===== src/rtl/mu0_io_pkg.sv =====
// Shared definitions for the MU0 UART transmit port: register map, STATUS layout, FSM states.
// Latency: n/a (types and constants only).
// Backpressure: n/a.
package mu0_io_pkg;

    // Register offsets within the 2-word window.
    localparam logic REG_TXDATA = 1'b0;
    localparam logic REG_STATUS = 1'b1;

    // STATUS bit positions.
    localparam int STAT_FULL   = 0;
    localparam int STAT_EMPTY  = 1;
    localparam int STAT_BUSY   = 2;
    localparam int STAT_OVF    = 3;
    localparam int STAT_CNT_LO = 4;

    // STATUS word as seen on the bus; field order matches the bit positions above.
    typedef struct packed {
        logic [7:0] rsvd;
        logic [3:0] count;
        logic       ovf;
        logic       busy;
        logic       empty;
        logic       full;
    } status_t;

    // Transmit FSM states.
    typedef enum logic [1:0] {
        ST_IDLE,
        ST_START,
        ST_DATA,
        ST_STOP
    } tx_state_t;

endpackage


===== src/rtl/mu0_io_fifo.sv =====
// Byte FIFO with wrapping pointers and show-ahead read data.
// Latency: a pushed byte is visible on pop_dat the cycle after the push edge.
// Backpressure: push while full is dropped unless a pop happens in the same cycle.
module mu0_io_fifo #(
    parameter int DEPTH = 4
) (
    input  logic                     Clk,
    input  logic                     Reset,
    input  logic                     push,
    input  logic [7:0]               push_dat,
    input  logic                     pop,
    output logic [7:0]               pop_dat,
    output logic                     full,
    output logic                     empty,
    output logic [$clog2(DEPTH):0]   count
);
    localparam int AW = $clog2(DEPTH);
    localparam int CW = AW + 1;

    logic [7:0]    mem [DEPTH];
    logic [AW-1:0] wr_ptr;
    logic [AW-1:0] rd_ptr;
    logic          do_push;
    logic          do_pop;

    assign full    = (count == CW'(DEPTH));
    assign empty   = (count == '0);
    assign do_pop  = pop && !empty;
    // A pop in the same cycle frees the slot a full-FIFO push needs.
    assign do_push = push && (!full || do_pop);
    assign pop_dat = mem[rd_ptr];

    // Storage write; contents need no reset since count gates visibility.
    always_ff @(posedge Clk) begin
        if (do_push) begin
            mem[wr_ptr] <= push_dat;
        end
    end

    // Pointer and occupancy tracking; power-of-two depth lets pointers wrap naturally.
    always_ff @(posedge Clk or negedge Reset) begin
        if (!Reset) begin
            wr_ptr <= '0;
            rd_ptr <= '0;
            count  <= '0;
        end else begin
            if (do_push) begin
                wr_ptr <= wr_ptr + 1'b1;
            end
            if (do_pop) begin
                rd_ptr <= rd_ptr + 1'b1;
            end
            case ({do_push, do_pop})
                2'b10:   count <= count + 1'b1;
                2'b01:   count <= count - 1'b1;
                default: count <= count;
            endcase
        end
    end

endmodule


===== src/rtl/mu0_uart_tx_port.sv =====
// MU0 memory-mapped 8N1 UART transmitter with a byte FIFO and sticky overflow flag.
// Latency: push at edge k into an idle, empty port drives the start bit after edge k+1; frame = 10*BAUD_DIV cycles.
// Backpressure: none on the bus; writes to a full FIFO are dropped and flagged in STATUS.
module mu0_uart_tx_port
    import mu0_io_pkg::*;
#(
    parameter logic [11:0] BASE_ADDR  = 12'hFF0,
    parameter int          BAUD_DIV   = 16,
    parameter int          FIFO_DEPTH = 4
) (
    input  logic        Clk,
    input  logic        Reset,
    input  logic [11:0] Addr,
    input  logic [15:0] Dout,
    input  logic        Wr,
    output logic [15:0] Rdata,
    output logic        Sel,
    output logic        TxD,
    output logic        Irq
);

    // Bus decode
    logic [11:0] addr_off;
    logic        reg_off;
    logic        sel;
    logic        tx_push;
    logic        stat_wr;
    logic        unused_dout_hi;

    // FIFO interface
    logic                        fifo_pop;
    logic [7:0]                  fifo_dat;
    logic                        fifo_full;
    logic                        fifo_empty;
    logic [$clog2(FIFO_DEPTH):0] fifo_count;

    // Transmitter state
    tx_state_t   state;
    logic [15:0] baud_cnt;
    logic [2:0]  bit_cnt;
    logic [7:0]  shreg;
    logic        txd_q;
    logic        baud_end;
    logic        busy;
    logic        ovf;
    status_t     status;

    // Offset arithmetic handles any base, odd or even.
    assign addr_off       = Addr - BASE_ADDR;
    assign sel            = (addr_off[11:1] == 11'd0);
    assign reg_off        = addr_off[0];
    assign tx_push        = Wr && sel && (reg_off == REG_TXDATA);
    assign stat_wr        = Wr && sel && (reg_off == REG_STATUS);
    assign unused_dout_hi = ^Dout[15:8];

    assign baud_end = (baud_cnt == 16'(BAUD_DIV - 1));
    assign busy     = (state != ST_IDLE);
    // Pop on the same edge that loads the shift register: from IDLE, or at the end of STOP.
    assign fifo_pop = !fifo_empty && ((state == ST_IDLE) || ((state == ST_STOP) && baud_end));

    mu0_io_fifo #(
        .DEPTH (FIFO_DEPTH)
    ) u_fifo (
        .Clk      (Clk),
        .Reset    (Reset),
        .push     (tx_push),
        .push_dat (Dout[7:0]),
        .pop      (fifo_pop),
        .pop_dat  (fifo_dat),
        .full     (fifo_full),
        .empty    (fifo_empty),
        .count    (fifo_count)
    );

    // Sticky overflow: set on a dropped push, cleared by writing 1 to its STATUS bit.
    always_ff @(posedge Clk or negedge Reset) begin
        if (!Reset) begin
            ovf <= 1'b0;
        end else if (tx_push && fifo_full && !fifo_pop) begin
            ovf <= 1'b1;
        end else if (stat_wr && Dout[STAT_OVF]) begin
            ovf <= 1'b0;
        end
    end

    // Transmit FSM with baud and bit counters; TxD is registered here.
    always_ff @(posedge Clk or negedge Reset) begin
        if (!Reset) begin
            state    <= ST_IDLE;
            baud_cnt <= '0;
            bit_cnt  <= '0;
            shreg    <= '0;
            txd_q    <= 1'b1;
        end else begin
            case (state)
                ST_IDLE: begin
                    baud_cnt <= '0;
                    bit_cnt  <= '0;
                    if (!fifo_empty) begin
                        shreg <= fifo_dat;
                        txd_q <= 1'b0;
                        state <= ST_START;
                    end
                end
                ST_START: begin
                    if (baud_end) begin
                        baud_cnt <= '0;
                        bit_cnt  <= '0;
                        txd_q    <= shreg[0];
                        state    <= ST_DATA;
                    end else begin
                        baud_cnt <= baud_cnt + 16'd1;
                    end
                end
                ST_DATA: begin
                    if (baud_end) begin
                        baud_cnt <= '0;
                        if (bit_cnt == 3'd7) begin
                            txd_q <= 1'b1;
                            state <= ST_STOP;
                        end else begin
                            bit_cnt <= bit_cnt + 3'd1;
                            shreg   <= shreg >> 1;
                            txd_q   <= shreg[1];
                        end
                    end else begin
                        baud_cnt <= baud_cnt + 16'd1;
                    end
                end
                ST_STOP: begin
                    if (baud_end) begin
                        baud_cnt <= '0;
                        bit_cnt  <= '0;
                        // Chain straight into the next start bit so frames have no idle gap.
                        if (!fifo_empty) begin
                            shreg <= fifo_dat;
                            txd_q <= 1'b0;
                            state <= ST_START;
                        end else begin
                            state <= ST_IDLE;
                        end
                    end else begin
                        baud_cnt <= baud_cnt + 16'd1;
                    end
                end
                default: begin
                    state <= ST_IDLE;
                    txd_q <= 1'b1;
                end
            endcase
        end
    end

    // Assemble STATUS and the read mux; TXDATA and unselected addresses read as zero.
    always_comb begin
        status       = '0;
        status.count = 4'(fifo_count);
        status.ovf   = ovf;
        status.busy  = busy;
        status.empty = fifo_empty;
        status.full  = fifo_full;
        Rdata        = 16'h0000;
        if (sel && (reg_off == REG_STATUS)) begin
            Rdata = status;
        end
    end

    assign Sel = sel;
    assign TxD = txd_q;
    assign Irq = fifo_empty && !busy;

endmodule


===== config.mk =====
export PLATFORM = ihp-sg13g2
export DESIGN_NAME = mu0_uart_tx_port
export DESIGN_NICKNAME = d
export VERILOG_FILES = /design/src/rtl/mu0_io_pkg.sv /design/src/rtl/mu0_io_fifo.sv /design/src/rtl/mu0_uart_tx_port.sv
export SDC_FILE = /design/constraint.sdc
export NUM_CORES = 1
export LEC_CHECK = 0
export ABC_AREA = 1
export BUFFER_PORTS_ARGS = -buffer_cell sg13g2_buf_2
export CAP_MARGIN = 10
export CORE_MARGIN = 22
export CORE_UTILIZATION = 55
export DETAILED_ROUTE_END_ITERATION = 8
export PLACE_DENSITY_LB_ADDON = 0.3
export SETUP_SLACK_MARGIN = 0.02
export SLEW_MARGIN = 15
export SYNTH_ARGS = -nofsm -noshare
export SYNTH_HDL_FRONTEND = slang
export SYNTH_SLANG_ARGS = --single-unit

===== constraint.sdc =====
create_clock -name Clk -period 2.15 [get_ports Clk]
set_input_delay 0.5375 -clock Clk [delete_from_list [all_inputs] [get_ports Clk]]
set_output_delay 0.5375 -clock Clk [all_outputs]
set_load 0.005 [all_outputs]

==> impl_metrics.py, run 1 <==
metrics = {
    "outcome": {
        "status": "complete, but fails checks",
        "violations": "max-fanout violations",
    },
    "critical_path": {
        "path_delay_family": "simple AND/OR/NAND/NOR gates",
        "cpPeakStageDelay_ns": 0.16,
        "crit_buf_inv": 4,
        "worstPathCellList": "buf_2 -> inv_1 -> nor4_1 -> nand3_1 -> inv_1 -> nand2_1 -> nor3_1 -> buf_2",
        "arrival_ns": 1.31,
        "crit_required_ns": 1.61,
        "cp-startpoint": "Addr[10]",
        "worstPathMaxFanout": 7,
        "r2r_cells": 11,
        "cp-end-kind": "output port",
        "worst_path_max_delay_cell": "nor4_1",
        "crit_type": "primary input to output port",
        "cp_num_cells": 8,
        "r2r_start": "baud_cnt[0]",
        "startpoint_type": "primary input",
    },
    "sta": {
        "tightest_slew_ns": 0.301,
        "fanout_violations": 1,
        "setup_viol_count_final": 0,
        "maxSlewViolCount": 0,
        "finalClockSkew_ns": 0.00318,
        "period_minus_slack_ns": 1.85,
        "setup_tns_ns": 0,
        "rsz0062_at_grt": "no",
        "layout_setup_ws_ns": 0.301,
        "finalHoldViolCount": 0,
        "max_slew_margin_pct": 88.0,
        "fin_crit_sh_pct": 86.0,
        "max_freq_mhz": 541,
    },
    "hold_path": {
        "worstHoldPathType": "register to register",
        "hold_depth": 1,
        "min_from": "baud_cnt[0]",
    },
    "routing": {
        "detail_route.wl_per_cell_um": 19.1,
        "dr.pass1.iters": 4,
        "drc": 0,
        "vias": 2898,
        "drt_wl_total_um": 10200,
        "via_per_inst": 5.43,
        "drt_iter0_markers": 113,
        "ant_nets": 0,
    },
    "layout": {
        "fin_util_pct": 65.2,
        "fin_nets": 557,
        "diodes": 0,
        "area_delta_synth_final_pct": 15.8,
        "layout-drive-gt1-share_pct": 12.4,
    },
    "power": {
        "clock_power_share_pct": 24.9,
        "netSwitchingFraction_pct": 24.3,
        "internal_power_uw": 2830,
        "combPwrFrac_pct": 19.0,
        "p_seq_share_pct": 56.1,
        "power_density_nw_per_um2": 504,
        "leakage_uw": 0.283,
        "vdd_ir_drop_max_mv": 6.69,
        "p_sw_uw": 907,
    },
    "grt": {
        "grt_max_degree": 17,
        "grt_pass1_wl_um": 16700,
        "globalRoutemetal4Util_pct": 0,
        "use_metal2_pct": 17.1,
        "busiest_layer": "Metal2",
        "grt_overflow": 0,
        "grt_usage_pct": 6.25,
        "use_metal3_pct": 8.90,
        "grt_pass1_vias": 2889,
        "antenna_found_initial": 0,
    },
    "clocking": {
        "cts_setup_buffers": 0,
        "post_cts_resized": 0,
        "postCtsHoldBufs": 0,
        "clkTransAtPathRegs_ns": 0.03,
        "clk_latency_ns": 0.33,
        "cts_tree": "built",
        "cts_root_buffer": "buf_4",
        "cts_inserted_buffers": 17,
        "cts.sinks": 70,
        "cts_buffer_depth": 2,
        "htree_levels": 4,
    },
    "synth": {
        "synth_comb_area_leader": "simple AND/OR/NAND/NOR gates",
        "synth_top_area_cell": "dfrbpq_1",
        "synth.avg_cell_area_sq_um": 14.8,
        "yosys.area_share.xor_xnor_pct": 1.36,
        "yosys-top-cells-count": "dfrbpq_1, o21ai_1, inv_1",
        "syn_area_sq_um": 6400,
        "synth_top_area_share_pct": 53.5,
        "netlist_instances": 432,
        "ys_ff_latch": 70,
        "synth_compound_area_share_pct": 14.1,
        "ys_types": 27,
        "synthMuxAreaShare_pct": 0.283,
        "synth_ff_type": "dfrbpq_1",
        "synthSimpleGateAreaFrac_pct": 20.8,
        "yosys_warnings": 1,
        "yosysSeqAreaShare_pct": 53.5,
        "ys_top_cells_by_area": "dfrbpq_1, o21ai_1, nand2_1",
    },
    "floorplanning": {
        "ioPinCount": 50,
        "num_rows": 28,
        "num_tap_cells": 0,
        "die_h_um": 152,
        "die_width_um": 152,
        "core_area_sq_um": 11400,
        "initial_utilization_pct": 56.3,
        "die_area_sq_um": 23100,
    },
    "flow_run": {
        "drv_cap": 0,
    },
    "place": {
        "io_buffer_count": 32,
        "pre_cts_slack_ns": 0.274,
        "post-dp-hpwl_um": 7910,
        "place_congestion": 0.491,
    },
}
[kinds of logic after synthesis]
kind of cell,Yosys count
xor+xnor,6
mux,1
other cells,2
compound gates,98
simple gates,160
buf+inv,95
flops,70
[power groups by stage]
stage	Clock [uW]	Combinational [uW]	Sequential (uW)
after floorplan	0	551	2080
after global placement	0	682	2110
after detailed placement	0	705	2110
after CTS	950	708	2090
after global routing	998	813	2110
final	930	709	2090
[worst reg2reg max path, stage delays in order, from the launching register on]
cell	delay, ns
dfrbpq_1	0.21
nand2_2	0.08
nor3_2	0.20
nand4_1	0.22
nand2_2	0.14
nand2_1	0.09
nand2_1	0.06
nand2_2	0.05
inv_2	0.05
nand3_1	0.26
buf_4	0.17
o21ai_1	0.09
[placed cells by master, fill, tap and decap left out, types with 5 or more instances in the layout]
cell | netlist | layout
a21oi_1 | 25 | 25
buf_1 | 16 | 23
buf_2 | 0 | 35
buf_8 | 0 | 16
dfrbpq_1 | 70 | 70
inv_1 | 68 | 78
nand2_1 | 56 | 56
nand3_1 | 23 | 23
nor2_1 | 35 | 35
nor2b_1 | 6 | 6
nor3_1 | 19 | 19
nor4_1 | 5 | 5
o21ai_1 | 70 | 70
tiehi | 1 | 32
tielo | 1 | 9
xnor2_1 | 5 | 5
[state kept, by name, indices dropped and copies added (netlist names), 2 cells and up]
register / cells
u_fifo.mem: 32
bit_cnt: 3
baud_cnt: 16
state: 2
u_fifo.rd_ptr: 2
u_fifo.count: 3
shreg: 8
u_fifo.wr_ptr: 2
[worst paths after layout]
check	endpoint	slack, ns
max	Rdata[0]	0.30
max reg2reg	u_fifo.mem[2][3]	0.39
max in group asynchronous	baud_cnt[8]	1.17
min reg2reg	baud_cnt[0]	0.28
min	baud_cnt[0]	0.28
min in group asynchronous	ovf	0.46
[routing by layer]
layer   vias to the layer above  routed length, um
Metal1                     1597                  -
Metal5                        -                  0
Metal3                       38               4020
Metal2                     1263               5950
Metal4                        0                249
[area by class of cell]
cell class	count	area, sq um
Clock inverter	10	54.4
Tie cell	41	298
Inverter	71	392
Timing Repair Buffer	60	513
Clock buffer	17	392
Sequential cell	70	3430
Fill cell	586	3960
Multi-Input combinational cell	265	2340
[metrics by stage]
step                      hold slack (ns)  cell area [sq um]  instances  total power (uW)
final                               0.284               7420        534              3730
after global routing                0.305               7420        534              3920
after CTS                           0.285               7420        534              3750
after detailed placement            0.274               6970        507              2820
after global placement              0.270               6970        507              2790
after floorplan                     0.259               6690        471              2630
Note: power is estimated with default switching activity, not from simulation.
==> run 2: changes to the inputs <==
--- a/config.mk
+++ b/config.mk
@@ -9,7 +9,7 @@
 export BUFFER_PORTS_ARGS = -buffer_cell sg13g2_buf_2
 export CAP_MARGIN = 10
 export CORE_MARGIN = 22
-export CORE_UTILIZATION = 55
+export CORE_UTILIZATION = 52
 export DETAILED_ROUTE_END_ITERATION = 8
 export PLACE_DENSITY_LB_ADDON = 0.3
 export SETUP_SLACK_MARGIN = 0.02
==> constraint.sdc (replaced) <==
create_clock -name Clk -period 1.6 [get_ports Clk]
set_input_delay 0.4 -clock Clk [delete_from_list [all_inputs] [get_ports Clk]]
set_output_delay 0.4 -clock Clk [all_outputs]
set_load 0.005 [all_outputs]
==> impl_metrics.py, run 2 (synthesized netlist as in run 1, its figures left out) <==
metrics = {
    "routing": {
        "ant_nets": 0,
        "drt_wl_total_um": 10800,
        "detail_route.wl_per_cell_um": 19.5,
        "wl_metal2_um": 6480,
        "dr.pass1.iters": 6,
        "drc": 0,
        "wl_metal3_um": 4110,
        "vias": 2961,
        "wl_metal4_um": 203,
        "via_per_inst": 5.34,
        "drt_iter0_markers": 94,
    },
    "sta": {
        "setup_viol_count_final": 0,
        "fanout_violations": 1,
        "maxSlewViolCount": 0,
        "period_minus_slack_ns": 1.49,
        "tightest_slew_ns": 0.229,
        "max_slew_margin_pct": 90.9,
        "rsz0062_at_grt": "yes",
        "fin_crit_sh_pct": 93.1,
        "max_freq_mhz": 671,
        "layout_setup_ws_ns": 0.110,
        "finalHoldViolCount": 0,
        "finalClockSkew_ns": 0.00534,
    },
    "flow_run": {
        "drv_cap": 0,
    },
    "critical_path": {
        "cp-end-kind": "output port",
        "cp-startpoint": "Addr[6]",
        "crit_type": "primary input to output port",
        "worstPathMaxFanout": 3,
        "regToRegEndpoint": "u_fifo.mem[2][0]",
        "reg2reg_slack_ns": 0.11,
        "r2r_start": "baud_cnt[1]",
        "crit_required_ns": 1.20,
        "startpoint_type": "primary input",
        "arrival_ns": 1.09,
        "r2r_cells": 12,
    },
    "grt": {
        "use_metal3_pct": 9.18,
        "grt_overflow": 0,
        "grt_pass1_wl_um": 17600,
        "grt_max_degree": 17,
        "grt_usage_pct": 6.41,
        "antenna_found_initial": 0,
        "busiest_layer": "Metal2",
        "use_metal2_pct": 17.3,
        "grt_pass1_vias": 3043,
        "globalRoutemetal4Util_pct": 0.135,
    },
    "floorplanning": {
        "ioPinCount": 50,
        "die_width_um": 155,
        "die_h_um": 155,
        "initial_utilization_pct": 52.7,
        "num_rows": 29,
        "die_area_sq_um": 24000,
        "num_tap_cells": 0,
        "core_area_sq_um": 12200,
    },
    "layout": {
        "area_delta_synth_final_pct": 20.2,
        "fin_nets": 577,
        "fin_util_pct": 63.4,
        "mostFrequentLayoutCell": "inv_1",
        "final_cell_mix": "inv_1, o21ai_1, dfrbpq_1",
        "final_cell_area_sq_um": 7700,
        "largest_reg_flops": 32,
        "multi_input_area_sq_um": 2370,
        "largest_registers": "u_fifo.mem (32), baud_cnt (16), shreg (8)",
        "layout-drive-gt1-share_pct": 15.2,
        "regMostFlops": "u_fifo.mem",
        "seqCellArea_sq_um": 3430,
        "instances_no_fill": 554,
        "fillers": 617,
        "diodes": 0,
    },
    "outcome": {
        "violations": "max-fanout violations",
        "status": "complete, but fails checks",
    },
    "clocking": {
        "cts.sinks": 70,
        "postCtsHoldBufs": 0,
        "cts_inserted_buffers": 17,
        "clk_latency_ns": 0.33,
        "cts_buffer_depth": 2,
        "cts_root_buffer": "buf_4",
        "htree_levels": 4,
        "clkTransAtPathRegs_ns": 0.03,
        "cts_tree": "built",
    },
    "power": {
        "total_power_uw": 5110,
        "leakage_uw": 0.321,
        "power_density_nw_per_um2": 663,
        "vdd_ir_drop_max_mv": 7.99,
    },
    "place": {
        "pre_cts_slack_ns": -0.0765,
        "io_buffer_count": 32,
        "placed_cells": 521,
        "post_dp_cell_area_sq_um": 7140,
        "post-dp-hpwl_um": 8420,
        "place_congestion": 0.493,
    },
    "hold_path": {
        "worstHoldPathType": "register to register",
        "min_from": "baud_cnt[0]",
        "min_to": "baud_cnt[0]",
        "hold_depth": 1,
    },
}
run 2: cell count changes in the layout (fill, tap and decap cells not counted), moves of 2 or more:
cell,before,now
nor4_2,0,2
nand2_1,56,54
nor4_1,5,3
buf_1,23,32
buf_4,3,8
buf_8,16,20
inv_1,78,76
inv_2,3,5
nand2_2,3,5
buf_2,35,37
run 2: final cells by class:
class,instances,share of cell area [%]
clock buffers,17,5.09
clock inverters,10,0.707
flip-flops and latches,70,44.6
tie cells,41,3.86
repair buffers,80,9.92
inverters,71,5.14
multi-input cells,265,30.7
run 2: timing repair:
| item | 4_1_cts | 5_1_grt |
|---|---|---|
| gates resized for setup | 0 | 7 |
| setup endpoints to repair | 0 | 39 |
| setup buffers | 0 | 6 |
run 2: worst max-delay path by stage:
stage                                  end  slack (ns)
final                             Rdata[5]        0.11
after global routing      u_fifo.mem[2][0]      -0.001
after CTS                         Rdata[5]        0.05
after detailed placement  u_fifo.mem[2][0]       -0.08
after global placement    u_fifo.mem[2][7]      -0.004
after floorplan           u_fifo.mem[1][0]        0.09
run 2: through the flow:
| stage | hold WS (ns) | setup TNS [ns] |
|---|---|---|
| finish | 0.264 | 0 |
| floorplan | 0.259 | 0 |
| global route | 0.275 | -0.00119 |
| detailed placement | 0.273 | -0.838 |
| global placement | 0.269 | -0.00730 |
| CTS | 0.283 | 0 |
run 2: layer usage:
metal	vias up	part of all wire (%)
Metal5	-	0
Metal4	0	1.9
Metal3	44	38
Metal2	1278	60
Metal1	1639	-
run 2: critical path: stages:
cell	delay [ns]
buf_2	0.05
inv_1	0.03
buf_1	0.07
nor4_2	0.08
nand3_1	0.10
inv_1	0.06
nand2_2	0.06
buf_1	0.09
nor2_1	0.06
buf_2	0.08
run 2: power by group:
part | total (uW) | switching (uW) | internal (uW)
registers | 2810 | 113 | 2700
logic | 1040 | 673 | 369
clock network | 1250 | 480 | 771
==> run 3: changes to the inputs <==
--- a/config.mk
+++ b/config.mk
@@ -9,7 +9,7 @@
 export BUFFER_PORTS_ARGS = -buffer_cell sg13g2_buf_2
 export CAP_MARGIN = 10
 export CORE_MARGIN = 22
-export CORE_UTILIZATION = 52
+export CORE_UTILIZATION = 55
 export DETAILED_ROUTE_END_ITERATION = 8
 export PLACE_DENSITY_LB_ADDON = 0.3
 export SETUP_SLACK_MARGIN = 0.02
==> constraint.sdc (replaced) <==
create_clock -name Clk -period 1.7 [get_ports Clk]
set_input_delay 0.425 -clock Clk [delete_from_list [all_inputs] [get_ports Clk]]
set_output_delay 0.425 -clock Clk [all_outputs]
set_load 0.005 [all_outputs]
==> impl_metrics.py, run 3 (synthesized netlist as in run 1, its figures left out) <==
metrics = {
    "sta": {
        "period_minus_slack_ns": 1.58,
        "whs_ns": 0.266,
        "maxSlewViolCount": 0,
        "finalHoldViolCount": 0,
        "max_slew_margin_pct": 90.6,
        "fin_crit_sh_pct": 93.2,
        "tightest_slew_ns": 0.236,
        "max_freq_mhz": 631,
        "finalClockSkew_ns": 0.00379,
        "fanout_violations": 1,
        "setup_viol_count_final": 0,
    },
    "place": {
        "io_buffer_count": 32,
        "post-dp-hpwl_um": 8200,
        "placed_cells": 515,
        "place_congestion": 0.492,
        "post_dp_cell_area_sq_um": 7070,
    },
    "critical_path": {
        "cpMostUsedCell": "buf_2",
        "r2r_cells": 9,
        "worst_path_max_delay_cell": "nor4_1",
        "cp_num_cells": 9,
        "cp-end-kind": "output port",
        "arrival_ns": 1.16,
        "crit_buf_inv": 5,
        "crit_required_ns": 1.27,
        "path_delay_family": "simple AND/OR/NAND/NOR gates",
        "worstPathMaxFanout": 4,
        "worstPathCellList": "buf_2 -> inv_1 -> nor4_1 -> nand3_1 -> inv_1 -> nand2_1 -> buf_2 -> nor2_1 -> buf_2",
        "r2r_start": "baud_cnt[1]",
        "crit_type": "primary input to output port",
        "cpPeakStageDelay_ns": 0.14,
        "startpoint_type": "primary input",
        "cp-startpoint": "Addr[5]",
    },
    "power": {
        "leakage_uw": 0.267,
        "total_power_uw": 4830,
        "vdd_ir_drop_max_mv": 6.49,
        "power_density_nw_per_um2": 632,
    },
    "clocking": {
        "cts_root_buffer": "buf_4",
        "cts.sinks": 70,
        "clkTransAtPathRegs_ns": 0.03,
        "cts_tree": "built",
        "cts_inserted_buffers": 17,
        "htree_levels": 4,
        "clk_latency_ns": 0.33,
        "cts_buffer_depth": 2,
    },
    "grt": {
        "grt_usage_pct": 6.60,
        "antenna_found_initial": 0,
        "grt_pass1_vias": 3042,
        "grt_overflow": 0,
        "grt_max_degree": 17,
        "grt_pass1_wl_um": 17700,
    },
    "floorplanning": {
        "ioPinCount": 50,
        "initial_utilization_pct": 56.3,
        "die_h_um": 152,
        "core_area_sq_um": 11400,
        "die_width_um": 152,
        "num_tap_cells": 0,
        "die_area_sq_um": 23100,
        "num_rows": 28,
    },
    "layout": {
        "largest_reg_flops": 32,
        "diodes": 0,
        "final_cell_area_sq_um": 7650,
        "final_cell_mix": "inv_1, o21ai_1, dfrbpq_1",
        "regMostFlops": "u_fifo.mem",
        "fin_util_pct": 67.2,
        "layout-drive-gt1-share_pct": 14.6,
        "fin_nets": 576,
        "area_delta_synth_final_pct": 19.4,
        "largest_registers": "u_fifo.mem (32), baud_cnt (16), shreg (8)",
        "instances_no_fill": 553,
        "fillers": 593,
        "mostFrequentLayoutCell": "inv_1",
    },
    "routing": {
        "ant_nets": 0,
        "dr.pass1.iters": 4,
        "drc": 0,
        "drt_wl_total_um": 10800,
        "drt_iter0_markers": 141,
        "detail_route.wl_per_cell_um": 19.5,
        "vias": 2972,
        "via_per_inst": 5.37,
    },
    "flow_run": {
        "drv_cap": 0,
    },
    "outcome": {
        "status": "complete, but fails checks",
        "violations": "max-fanout violations",
    },
    "hold_path": {
        "min_from": "baud_cnt[0]",
        "worstHoldPathType": "register to register",
        "hold_depth": 1,
    },
}
run 3: cell types whose count changed in the layout (fill, tap and decap cells not counted):
cell / previous run / this run
buf_8: 20 / 18
buf_1: 32 / 30
inv_2: 5 / 3
nand2_2: 5 / 4
inv_1: 76 / 78
buf_2: 37 / 40
nor4_1: 3 / 4
nand2_1: 54 / 55
nor4_2: 2 / 1
run 3: per-layer routing:
metal   track usage (%)  wire length [um]  part of all wire [%]
Metal2             18.9              6430                    60
Metal3             8.81              4080                    38
Metal4                0               268                   2.5
Metal5                0                 0                     0
run 3: worst paths after layout:
path | endpoint | slack (ns)
max | Rdata[2] | 0.12
min | baud_cnt[0] | 0.27
max reg2reg | baud_cnt[15] | 0.18
min reg2reg | baud_cnt[0] | 0.27
max in group asynchronous | baud_cnt[12] | 0.93
min in group asynchronous | ovf | 0.32
run 3: final cells by class:
type                    instances  area, sq um  share of cell area (%)
clock buffers                  17          392                    5.12
repair buffers                 79          729                    9.54
inverters                      71          392                    5.12
clock inverters                10         54.4                   0.712
tie cells                      41          298                    3.89
flip-flops and latches         70         3430                    44.9
multi-input cells             265         2350                    30.7
run 3: power by group:
group / switching (uW) / internal, uW / total, uW
Combinational: 627 / 381 / 1010
Clock: 449 / 726 / 1180
Sequential: 109 / 2540 / 2650
run 3: metrics by stage:
stage	worst slack (ns)	setup TNS [ns]
final	0.115	0
after global routing	-0.00296	-0.00296
after CTS	0.0916	0
after detailed placement	-0.0211	-0.0355
after global placement	0.0257	0
after floorplan	0.164	0
run 3: repair_timing:
action	CTS	global route
setup buffers	0	11
hold buffers	0	0
endpoints found under the setup margin	0	22
resized for setup	0	8
